[config.mk]
export PLATFORM = ihp-sg13g2
export DESIGN_NAME = neokeon_decrypt_core
export DESIGN_NICKNAME = d
export VERILOG_FILES = /design/src/rtl/neokeon_decrypt_core_pkg.sv /design/src/rtl/neokeon_dec_round.sv /design/src/rtl/neokeon_theta.sv /design/src/rtl/neokeon_decrypt_core.sv
export SDC_FILE = /design/constraint.sdc
export NUM_CORES = 2
export LEC_CHECK = 0
export ABC_AREA = 0
export ABC_CLOCK_PERIOD_IN_PS = 10300
export BUFFER_PORTS_ARGS = -buffer_cell sg13g2_buf_2
export CAP_MARGIN = 25
export CORE_MARGIN = 22
export CORE_UTILIZATION = 61
export CTS_CLUSTER_SIZE = 5
export DETAILED_ROUTE_END_ITERATION = 16
export PLACE_DENSITY = 0.84
export SYNTH_ARGS = -nofsm -noshare
export SYNTH_HDL_FRONTEND = slang
export SYNTH_SLANG_ARGS = --single-unit
[constraint.sdc]
create_clock -name inClk -period 10.3 [get_ports inClk]
set_input_delay 0.515 -clock inClk [delete_from_list [all_inputs] [get_ports inClk]]
set_output_delay 0.515 -clock inClk [all_outputs]
set_load 0.02 [all_outputs]
[src/rtl/neokeon_decrypt_core_pkg.sv]
// ============================================================================
// neokeon_decrypt_core_pkg : shared types, round constants and word helpers
// Rev 1.0
// ============================================================================
`default_nettype none

package neokeon_decrypt_core_pkg;

    localparam int NR    = 16;
    localparam int CNT_W = $clog2(NR + 1);

    typedef logic [CNT_W-1:0] cnt_t;

    typedef enum logic [1:0] {
        IDLE   = 2'd0,
        KEYGEN = 2'd1,
        ROUND  = 2'd2,
        FINAL  = 2'd3
    } state_e;

    // RC[0] sits in the least significant byte.
    localparam logic [8*(NR+1)-1:0] c_rc_table = {
        8'hD4, 8'h6A, 8'h35, 8'h97, 8'hC6, 8'h63, 8'hBC, 8'h5E, 8'h2F,
        8'h9A, 8'h4D, 8'hAB, 8'hD8, 8'h6C, 8'h36, 8'h1B, 8'h80
    };

    function automatic logic [7:0] rc_byte(input cnt_t idx);
        return c_rc_table[{idx, 3'b000} +: 8];
    endfunction

    function automatic logic [127:0] add_rc(input logic [127:0] s, input logic [7:0] rc);
        return s ^ {24'h0, rc, 96'h0};
    endfunction

    function automatic logic [31:0] rotl32(input logic [31:0] x, input int n);
        return (x << n) | (x >> (32 - n));
    endfunction

    function automatic logic [127:0] pi1(input logic [127:0] s);
        return {s[127:96], rotl32(s[95:64], 1), rotl32(s[63:32], 5), rotl32(s[31:0], 2)};
    endfunction

    function automatic logic [127:0] pi2(input logic [127:0] s);
        return {s[127:96], rotl32(s[95:64], 31), rotl32(s[63:32], 27), rotl32(s[31:0], 30)};
    endfunction

    function automatic logic [127:0] gamma(input logic [127:0] s);
        logic [31:0] a0, a1, a2, a3, t;
        {a0, a1, a2, a3} = s;
        a1 = a1 ^ (~a3 & ~a2);
        a0 = a0 ^ (a2 & a1);
        t  = a3;
        a3 = a0;
        a0 = t;
        a2 = a2 ^ a0 ^ a1 ^ a3;
        a1 = a1 ^ (~a3 & ~a2);
        a0 = a0 ^ (a2 & a1);
        return {a0, a1, a2, a3};
    endfunction

endpackage

`default_nettype wire

[src/rtl/neokeon_dec_round.sv]
// ============================================================================
// neokeon_dec_round : one combinational inverse round (Theta, RC, Pi1, Gamma, Pi2)
// Rev 1.0
// ============================================================================
`default_nettype none

module neokeon_dec_round
    import neokeon_decrypt_core_pkg::*;
(
    input  logic [127:0] i_key,
    input  logic [127:0] i_state,
    input  logic [7:0]   i_rc,
    output logic [127:0] o_state
);

    logic [127:0] w_theta;

    neokeon_theta u_theta (
        .i_key  (i_key),
        .i_data (i_state),
        .o_data (w_theta)
    );

    assign o_state = pi2(gamma(pi1(add_rc(w_theta, i_rc))));

endmodule

`default_nettype wire

[src/rtl/neokeon_theta.sv]
// ============================================================================
// neokeon_theta : Noekeon linear mixing layer with key addition (combinational)
// Rev 1.0
// ============================================================================
`default_nettype none

module neokeon_theta
    import neokeon_decrypt_core_pkg::*;
(
    input  logic [127:0] i_key,
    input  logic [127:0] i_data,
    output logic [127:0] o_data
);

    logic [31:0] w_t0, w_t1;
    logic [31:0] w_a0, w_a1, w_a2, w_a3;

    function automatic logic [31:0] mix(input logic [31:0] t);
        return t ^ rotl32(t, 8) ^ rotl32(t, 24);
    endfunction

    assign w_t0 = mix(i_data[127:96] ^ i_data[63:32]);
    assign w_a0 = i_data[127:96] ^ i_key[127:96];
    assign w_a1 = i_data[95:64]  ^ w_t0 ^ i_key[95:64];
    assign w_a2 = i_data[63:32]  ^ i_key[63:32];
    assign w_a3 = i_data[31:0]   ^ w_t0 ^ i_key[31:0];
    assign w_t1 = mix(w_a1 ^ w_a3);

    assign o_data = {w_a0 ^ w_t1, w_a1, w_a2 ^ w_t1, w_a3};

endmodule

`default_nettype wire

[src/rtl/neokeon_decrypt_core.sv]
// ============================================================================
// neokeon_decrypt_core : iterative Noekeon-128 direct-key decryption, 19 cycles/block
// Rev 1.0
// ============================================================================
`default_nettype none

module neokeon_decrypt_core
    import neokeon_decrypt_core_pkg::*;
(
    input  logic         inClk,
    input  logic         inReset,
    input  logic         inStart,
    input  logic [127:0] inDataKey,
    input  logic [127:0] inDataCipher,
    output logic [127:0] outDataPlain,
    output logic         outValid,
    output logic         outBusy
);

    state_e       state_q, state_d;
    cnt_t         cnt_q, cnt_d;
    logic [127:0] key_q, key_d;
    logic [127:0] data_q, data_d;
    logic [127:0] plain_q, plain_d;
    logic         valid_q, valid_d;
    logic         busy_q, busy_d;

    logic [127:0] w_theta_key, w_theta_in, w_theta_out, w_round_out;

    // Shared Theta: derives DK from WK in KEYGEN, finishes the block in FINAL.
    assign w_theta_key = (state_q == KEYGEN) ? '0 : key_q;
    assign w_theta_in  = (state_q == KEYGEN) ? key_q : data_q;

    neokeon_theta u_theta (
        .i_key  (w_theta_key),
        .i_data (w_theta_in),
        .o_data (w_theta_out)
    );

    neokeon_dec_round u_round (
        .i_key   (key_q),
        .i_state (data_q),
        .i_rc    (rc_byte(cnt_q)),
        .o_state (w_round_out)
    );

    always_comb begin
        state_d = state_q;
        cnt_d   = cnt_q;
        key_d   = key_q;
        data_d  = data_q;
        plain_d = plain_q;
        valid_d = 1'b0;
        busy_d  = busy_q;
        case (state_q)
            IDLE: begin
                if (inStart) begin
                    key_d   = inDataKey;
                    data_d  = inDataCipher;
                    busy_d  = 1'b1;
                    state_d = KEYGEN;
                end
            end
            KEYGEN: begin
                key_d   = w_theta_out;
                cnt_d   = cnt_t'(NR);
                state_d = ROUND;
            end
            ROUND: begin
                data_d = w_round_out;
                cnt_d  = cnt_q - cnt_t'(1);
                if (cnt_q == cnt_t'(1)) begin
                    state_d = FINAL;
                end
            end
            FINAL: begin
                plain_d = add_rc(w_theta_out, rc_byte(cnt_t'(0)));
                valid_d = 1'b1;
                busy_d  = 1'b0;
                state_d = IDLE;
            end
            default: state_d = IDLE;
        endcase
    end

    always_ff @(posedge inClk or posedge inReset) begin
        if (inReset) begin
            state_q <= IDLE;
            cnt_q   <= '0;
            key_q   <= '0;
            data_q  <= '0;
            plain_q <= '0;
            valid_q <= 1'b0;
            busy_q  <= 1'b0;
        end else begin
            state_q <= state_d;
            cnt_q   <= cnt_d;
            key_q   <= key_d;
            data_q  <= data_d;
            plain_q <= plain_d;
            valid_q <= valid_d;
            busy_q  <= busy_d;
        end
    end

    assign outDataPlain = plain_q;
    assign outValid     = valid_q;
    assign outBusy      = busy_q;

endmodule

`default_nettype wire

=== Yosys cells after proc, flatten, opt, wreduce, memory -nomap -nowiden ===
Index checks and enable logic that the tools add are counted.

* Mux-type cells: 13
* Shift-type cells: 1
* Eq/ne operators: 6
* Bitwise logic cells: 59
* Add/sub/neg operators: 1
* Reduce and logical (&&, ||, !) cells: 9

{| class="wikitable"
|+ Operators by type and width
! kind !! number
|-
| XOR 32 bit || 35
|-
| 2-to-1 mux 128 bit || 4
|-
| one-hot mux 128 bit (2 select lines) || 2
|-
| variable part select 136 x 9 -> 8 bit (first input constant) || 1
|-
| bitwise AND 32 bit || 4
|-
| inverter 32 bit || 4
|-
| OR 32 x 24 -> 32 bit || 4
|-
| OR 32 x 8 -> 32 bit || 4
|-
| XOR 128 x 104 -> 128 bit || 1
|-
| OR 32 x 1 -> 32 bit || 1
|-
| OR 32 x 2 -> 32 bit || 1
|-
| OR 32 x 27 -> 32 bit || 1
|-
| OR 32 x 30 -> 32 bit || 1
|-
| OR 32 x 31 -> 32 bit || 1
|-
| OR 32 x 5 -> 32 bit || 1
|-
| one-hot mux 5 bit (2 select lines) || 1
|-
| one-hot mux 2 bit (4 select lines) || 1
|-
| AND reduction 2 bit || 4
|-
| nonzero test 2 bit || 4
|-
| == test 5 x 1 -> 1 bit (second input constant) || 1
|-
| subtractor 5 x 1 -> 5 bit (second input constant) || 1
|-
| == test 2 bit (second input constant) || 2
|-
| 2-to-1 mux 2 bit || 2
|-
| != test 2 bit (second input constant) || 2
|-
| other kinds (5) || 6
|}

* Logic and storage cells: 96
* Bits in registers: 393
* Output and inout port bits: 130
* Input bits: 259

=== Longest topological paths before layout ===
* Word-level depth: 25
* Gate-level depth with buffers: 12
* Mapped depth without buffers: 8

=== Hierarchy ===
Synthesis repeated with hierarchy kept, for this count alone.

* Cell total of the unflattened synthesis: 2940
* Area total of the unflattened synthesis: 56135.7 µm²

{| class="wikitable"
|+ Modules (own cells, without submodules)
! module !! instances !! area an instance (µm²) !! sequential area each (µm²) !! cells each
|-
| neokeon_decrypt_core || 1 || 37948.1 || 19252.6 || 1492
|-
| neokeon_theta || 2 || 6502.8 || 0.0 || 448
|-
| neokeon_dec_round || 1 || 5181.9 || 0.0 || 552
|}

=== Worst setup path after synthesis ===
OpenSTA, ideal clock, no wires.

* Path type: register to register
* Start point: register key_q[24]
* End point: register data_q[79]
* Path slack: 8597 ps
* Path buffers: 1
* Period minus slack after synthesis: 1703 ps
* Cell stages (with the launch flop): 10
* Required time: 10172 ps
* Arrival: 1574 ps
* Library setup time: 128 ps
* Path through: dfrbpq_1 > buf_8 > xor2_1 > xor2_1 > xnor2_1 > xnor2_1 > xor2_1 > mux2_2 > mux2_2 > o21ai_1

* Word-level cells in the longest chain between the ends: 13
* Elaborated cells on any way between the ends: 14
* Classes of those cells: mux (1); bitwise (13)

{| class="wikitable"
|+ Ends and longest elaborated chain
! element !! line !! text
|-
| start: declaration || neokeon_decrypt_core.sv:22 || <nowiki>logic [127:0] key_q, key_d;</nowiki>
|-
| start signal: assignment || neokeon_decrypt_core.sv:98 || <nowiki>key_q <= key_d;</nowiki>
|-
| XOR 32 bit (*) || neokeon_theta.sv:26 || <nowiki>assign w_a3 = i_data[31:0] ^ w_t0 ^ i_key[31:0];</nowiki>
|-
| XOR 32 bit (*) || neokeon_theta.sv:27 || <nowiki>assign w_t1 = mix(w_a1 ^ w_a3);</nowiki>
|-
| OR 32 x 24 -> 32 bit (*) || neokeon_decrypt_core_pkg.sv:36 || <nowiki>return (x << n) | (x >> (32 - n));</nowiki>
|-
| XOR 32 bit (*) || neokeon_theta.sv:19 || <nowiki>return t ^ rotl32(t, 8) ^ rotl32(t, 24);</nowiki>
|-
| XOR 32 bit (*) || neokeon_theta.sv:29 || <nowiki>assign o_data = {w_a0 ^ w_t1, w_a1, w_a2 ^ w_t1, w_a3};</nowiki>
|-
| XOR 128 x 104 -> 128 bit (*) || neokeon_decrypt_core_pkg.sv:32 || <nowiki>return s ^ {24'h0, rc, 96'h0};</nowiki>
|-
| XOR 32 bit (*) || neokeon_decrypt_core_pkg.sv:51 || <nowiki>a0 = a0 ^ (a2 & a1);</nowiki>
|-
| XOR 32 bit || neokeon_decrypt_core_pkg.sv:55 || <nowiki>a2 = a2 ^ a0 ^ a1 ^ a3;</nowiki>
|-
| inverter 32 bit || neokeon_decrypt_core_pkg.sv:56 || <nowiki>a1 = a1 ^ (~a3 & ~a2);</nowiki>
|-
| bitwise AND 32 bit (*) || neokeon_decrypt_core_pkg.sv:56 ||
|-
| XOR 32 bit (*) || neokeon_decrypt_core_pkg.sv:56 ||
|-
| OR 32 x 31 -> 32 bit (*) || neokeon_decrypt_core_pkg.sv:36 ||
|-
| one-hot mux 128 bit (2 select lines) (*) || neokeon_decrypt_core.sv:55 || <nowiki>case (state_q)</nowiki>
|-
| end signal: assignment || neokeon_decrypt_core.sv:99 || <nowiki>data_q <= data_d;</nowiki>
|-
| end: declaration || neokeon_decrypt_core.sv:23 || <nowiki>logic [127:0] data_q, data_d;</nowiki>
|}

Every way passes the cells marked *; elsewhere a longest branch is shown, timed or not.
A chain may end at the register's enable or synchronous reset.

=== Final worst setup path ===
* Start point: register state_q[1]
* End point: register plain_q[90], in the netlist outDataPlain[90]

* Word-level cells in the longest chain between the ends: 8
* Elaborated cells on any way between the ends: 11
* Classes of those cells: eq/ne (2); mux (2); bitwise (7)

{| class="wikitable"
|+ Ends and longest elaborated chain
! element !! line !! text
|-
| start: declaration || neokeon_decrypt_core.sv:20 || <nowiki>state_e state_q, state_d;</nowiki>
|-
| start signal: assignment || neokeon_decrypt_core.sv:96 || <nowiki>state_q <= state_d;</nowiki>
|-
| == test 2 x 1 -> 1 bit || neokeon_decrypt_core.sv:31, neokeon_decrypt_core.sv:32 ||
|-
| 2-to-1 mux 128 bit || neokeon_decrypt_core.sv:32 || <nowiki>assign w_theta_in = (state_q == KEYGEN) ? key_q : data_q;</nowiki>
|-
| XOR 32 bit || neokeon_theta.sv:22 || <nowiki>assign w_t0 = mix(i_data[127:96] ^ i_data[63:32]);</nowiki>
|-
| OR 32 x 8 -> 32 bit || neokeon_decrypt_core_pkg.sv:36 ||
|-
| XOR 32 bit (2 in series) || neokeon_theta.sv:19 ||
|-
| XOR 32 bit (2 in series) || neokeon_theta.sv:24 || <nowiki>assign w_a1 = i_data[95:64] ^ w_t0 ^ i_key[95:64];</nowiki>
|-
| end signal: assignment || neokeon_decrypt_core.sv:100 || <nowiki>plain_q <= plain_d;</nowiki>
|-
| end: declaration || neokeon_decrypt_core.sv:24 || <nowiki>logic [127:0] plain_q, plain_d;</nowiki>
|}

Several ways; a longest one is shown, not always the timed one.

==> impl_metrics.toml <==
[synth]
syn_area_mm2 = 0.0553
synth_mux_area_frac = 0.0575
synth-simple-area-share = 0.115
ys_seq_area_frac = 0.348
synth_compound_area_frac = 0.127
ys_top_cells_by_area = "dfrbpq_1 (35%), xnor2_1 (21%), o21ai_1 (6.8%), nand2_1 (6.1%), mux2_1 (5.6%)"
synth_top_area_share = 0.348
yosysWarnings = 1
yosys.area.top_type = "dfrbpq_1"
ys_seq_elements = 393
syn_area_per_cell_um2 = 14.9
syn_nets = 3969
synth_comb_area_leader = "XOR/XNOR gates"
synth_xor_xnor_area_share = 0.262
netlist-cell-type-count = 27
syn_inst = 3710

[outcome]
outcome = "finished with violations"
violations = "max-fanout violations"

[detailed_routing]
drtAntennaViolNets = 0
wl_metal2_mm = 65.3
dr_wl_metal4_mm = 18.4
metal3WireLength_mm = 69.7
routed_via_density = 6.83
vias = 27400
postRouteWirelength_mm = 154
wl_per_cell_um = 38.5
firstDrtPassIters = 5
drt_iter0_drc = 2562
remaining_drc_errors = 0

[sta]
setup_tns_ps = 0
hold_viol = 0
slew_viol_final = 0
finalCriticalPeriod_ps = 2780
period_share = 0.270
fin_worst_skew_ps = 16.0
worstMarginPinSlew_ps = 845
final-setup-viol-count = 0
rsz0062_at_grt = "no"
fmax_ghz = 0.359
fanout_violations = 1
slew_headroom = 0.663

[setup_path]
end_kind = "register"
worst_path_max_delay_cell = "dfrbpq_1"
start_kind = "register"
crit_type = "reg -> reg"
cp_cell_sequence = "buf_1, nand2b_1, buf_1, buf_1, buf_1, buf_1, buf_1, buf_1, buf_1, buf_1, nand2_1, xnor2_1, xnor2_1, o21ai_1"
cp_data_required_time_ps = 10510
cp.buffers_inverters = 9
critPathMostFrequentCell = "buf_1"
cp_max_fo = 8
worst_ep_arrival_time_ps = 2990
critical-path-top-delay-family = "buffers and inverters"
cpPeakStageDelay_ps = 250

[floorplanning]
initial_core_util = 0.615
dieArea_mm2 = 0.119
die_w_um = 345
taps = 0
rows = 79
die_y_um = 345
io-pin-count = 389
core-area_mm2 = 0.0899

[placement]
placedCellCount = 3918
gp_congestion = 0.619
numPortBuffers = 388
hpwl_mm = 127

[hold_path]
hold_class = "reg -> reg"

[layout]
fill_cells = 4203
drive_gt1_frac = 0.122
syn_to_final_growth_pct = 10.5
final_cell_count_no_fill = 4016
n_antenna_cell = 0
finalNetCount = 4275

[global_routing]
grt_pass1_wl_mm = 215
overflow = 0
grt_max_degree = 17
antenna_found_initial = 0
track_usage = 0.165
grt_pass1_vias = 26000

[cts]
clock-sinks = 393
clk_latency_ps = 340
post-cts-setup-buffers = 0
cts-buffers-inserted = 96
path_clk_slew_ps = 20
post_cts_resized = 0
cts.hold.buffers_added = 0
cts_tree = "done"
clock-root-buffer = "buf_16"
cts_max_level = 4
cts.path.max_buffers = 3

[job]
max_cap_viol_count = 0
==> cell usage after synthesis <==
| master | instances |
|---|---|
| xnor2_1 | 793 |
| nand2_1 | 466 |
| o21ai_1 | 412 |
| dfrbpq_1 | 393 |
| buf_1 | 302 |
| xor2_1 | 206 |
| mux2_1 | 172 |
| nor2_1 | 165 |
| inv_1 | 143 |
| a22oi_1 | 137 |
| buf_2 | 109 |
| a21oi_1 | 80 |
| nand3_1 | 60 |
| a21o_1 | 51 |
| nor2b_1 | 47 |
| nand2b_1 | 42 |
| buf_4 | 41 |
| a221oi_1 | 30 |
| buf_8 | 18 |
| and2_1 | 13 |
| or2_1 | 8 |
| and4_1 | 5 |
| or4_1 | 5 |
| nor3_1 | 4 |
| mux2_2 | 3 |
| nor4_1 | 3 |
| dlygate4sd2_1 | 2 |
==> state kept, by name, summed over array words and instances (netlist names) <==
signal        count
outDataPlain    128
cnt_q             5
data_q          128
outValid          1
key_q           128
outBusy           1
state_q           2
==> layout by cell type (no fill, tap or decap) <==
cell type / count
a21o_1: 51
a21oi_1: 80
a221oi_1: 30
a22oi_1: 137
and2_1: 13
and4_1: 5
buf_1: 292
buf_16: 97
buf_2: 388
dfrbpq_1: 393
inv_1: 143
inv_2: 1
mux2_1: 172
mux2_2: 3
nand2_1: 466
nand2b_1: 42
nand3_1: 60
nor2_1: 165
nor2b_1: 47
nor3_1: 4
nor4_1: 3
o21ai_1: 412
or2_1: 8
or4_1: 5
xnor2_1: 793
xor2_1: 206
==> per-layer routing <==
| layer | share of wire | GRT usage | up-vias |
|---|---|---|---|
| Metal3 | 0.45 | 0.268 | 1776 |
| Metal2 | 0.42 | 0.370 | 12800 |
| Metal1 | - | - | 12800 |
| Metal4 | 0.12 | 0.0331 | 88 |
| Metal5 | 0.0068 | 0.00138 | - |
==> layout make-up <==
| type | count | area [um^2] | area share |
|---|---|---|---|
| clock inverter | 1 | 7.26 | 0.000119 |
| clock buffer | 97 | 4400 | 0.0720 |
| timing repair buffer | 680 | 5640 | 0.0922 |
| inverter | 143 | 778 | 0.0127 |
| sequential | 393 | 19300 | 0.315 |
| multi-input combinational | 2702 | 31100 | 0.508 |
==> worst reg2reg max path: stages, from the launching register on <==
cell and delay [ps]:
dfrbpq_1 250, buf_1 220, nand2b_1 210, buf_1 190, buf_1 180, buf_1 190
buf_1 220, buf_1 200, buf_1 180, buf_1 210, buf_1 200, nand2_1 110
xnor2_1 120, xnor2_1 100, o21ai_1 100
==> path summary, 6_finish.rpt <==
check                                                  start                           end  slack, ps  cells past startpoint
max in group asynchronous                            inReset         key_q[60]$_DFFE_PP0P_       7830                     10
worst max-delay path                  state_q[1]$_DFFE_PP0P_  outDataPlain[90]$_DFFE_PP0P_       7520                     14
min in group asynchronous                            inReset  outDataPlain[75]$_DFFE_PP0P_        470                      2
worst min-delay path            outDataPlain[23]$_DFFE_PP0P_  outDataPlain[23]$_DFFE_PP0P_        280                      2
worst min register to register  outDataPlain[23]$_DFFE_PP0P_  outDataPlain[23]$_DFFE_PP0P_        280                      2
worst max register to register        state_q[1]$_DFFE_PP0P_  outDataPlain[90]$_DFFE_PP0P_       7520                     14
==> stage by stage <==
| step | hold slack, ps | util | setup slack [ps] | instance area (um^2) |
|---|---|---|---|---|
| after global placement | 272 | 0.631 | 7610 | 56700 |
| after CTS | 280 | 0.680 | 7660 | 61100 |
| after global routing | 293 | 0.680 | 7370 | 61100 |
| final | 277 | 0.680 | 7520 | 61100 |
| after floorplan | 322 | - | 2970 | 55300 |
| after detailed placement | 275 | 0.631 | 7510 | 56700 |
==> logic make-up after synthesis <==
| group | Yosys count |
|---|---|
| flip-flops | 393 |
| XOR/XNOR | 999 |
| buffers and inverters | 615 |
| AO/OA/AOI/OAI | 710 |
| AND/OR/NAND/NOR | 818 |
| multiplexers | 175 |
Power is not shown: default switching activity piles up to over one toggle a cycle in this logic, so the estimate is an artifact.
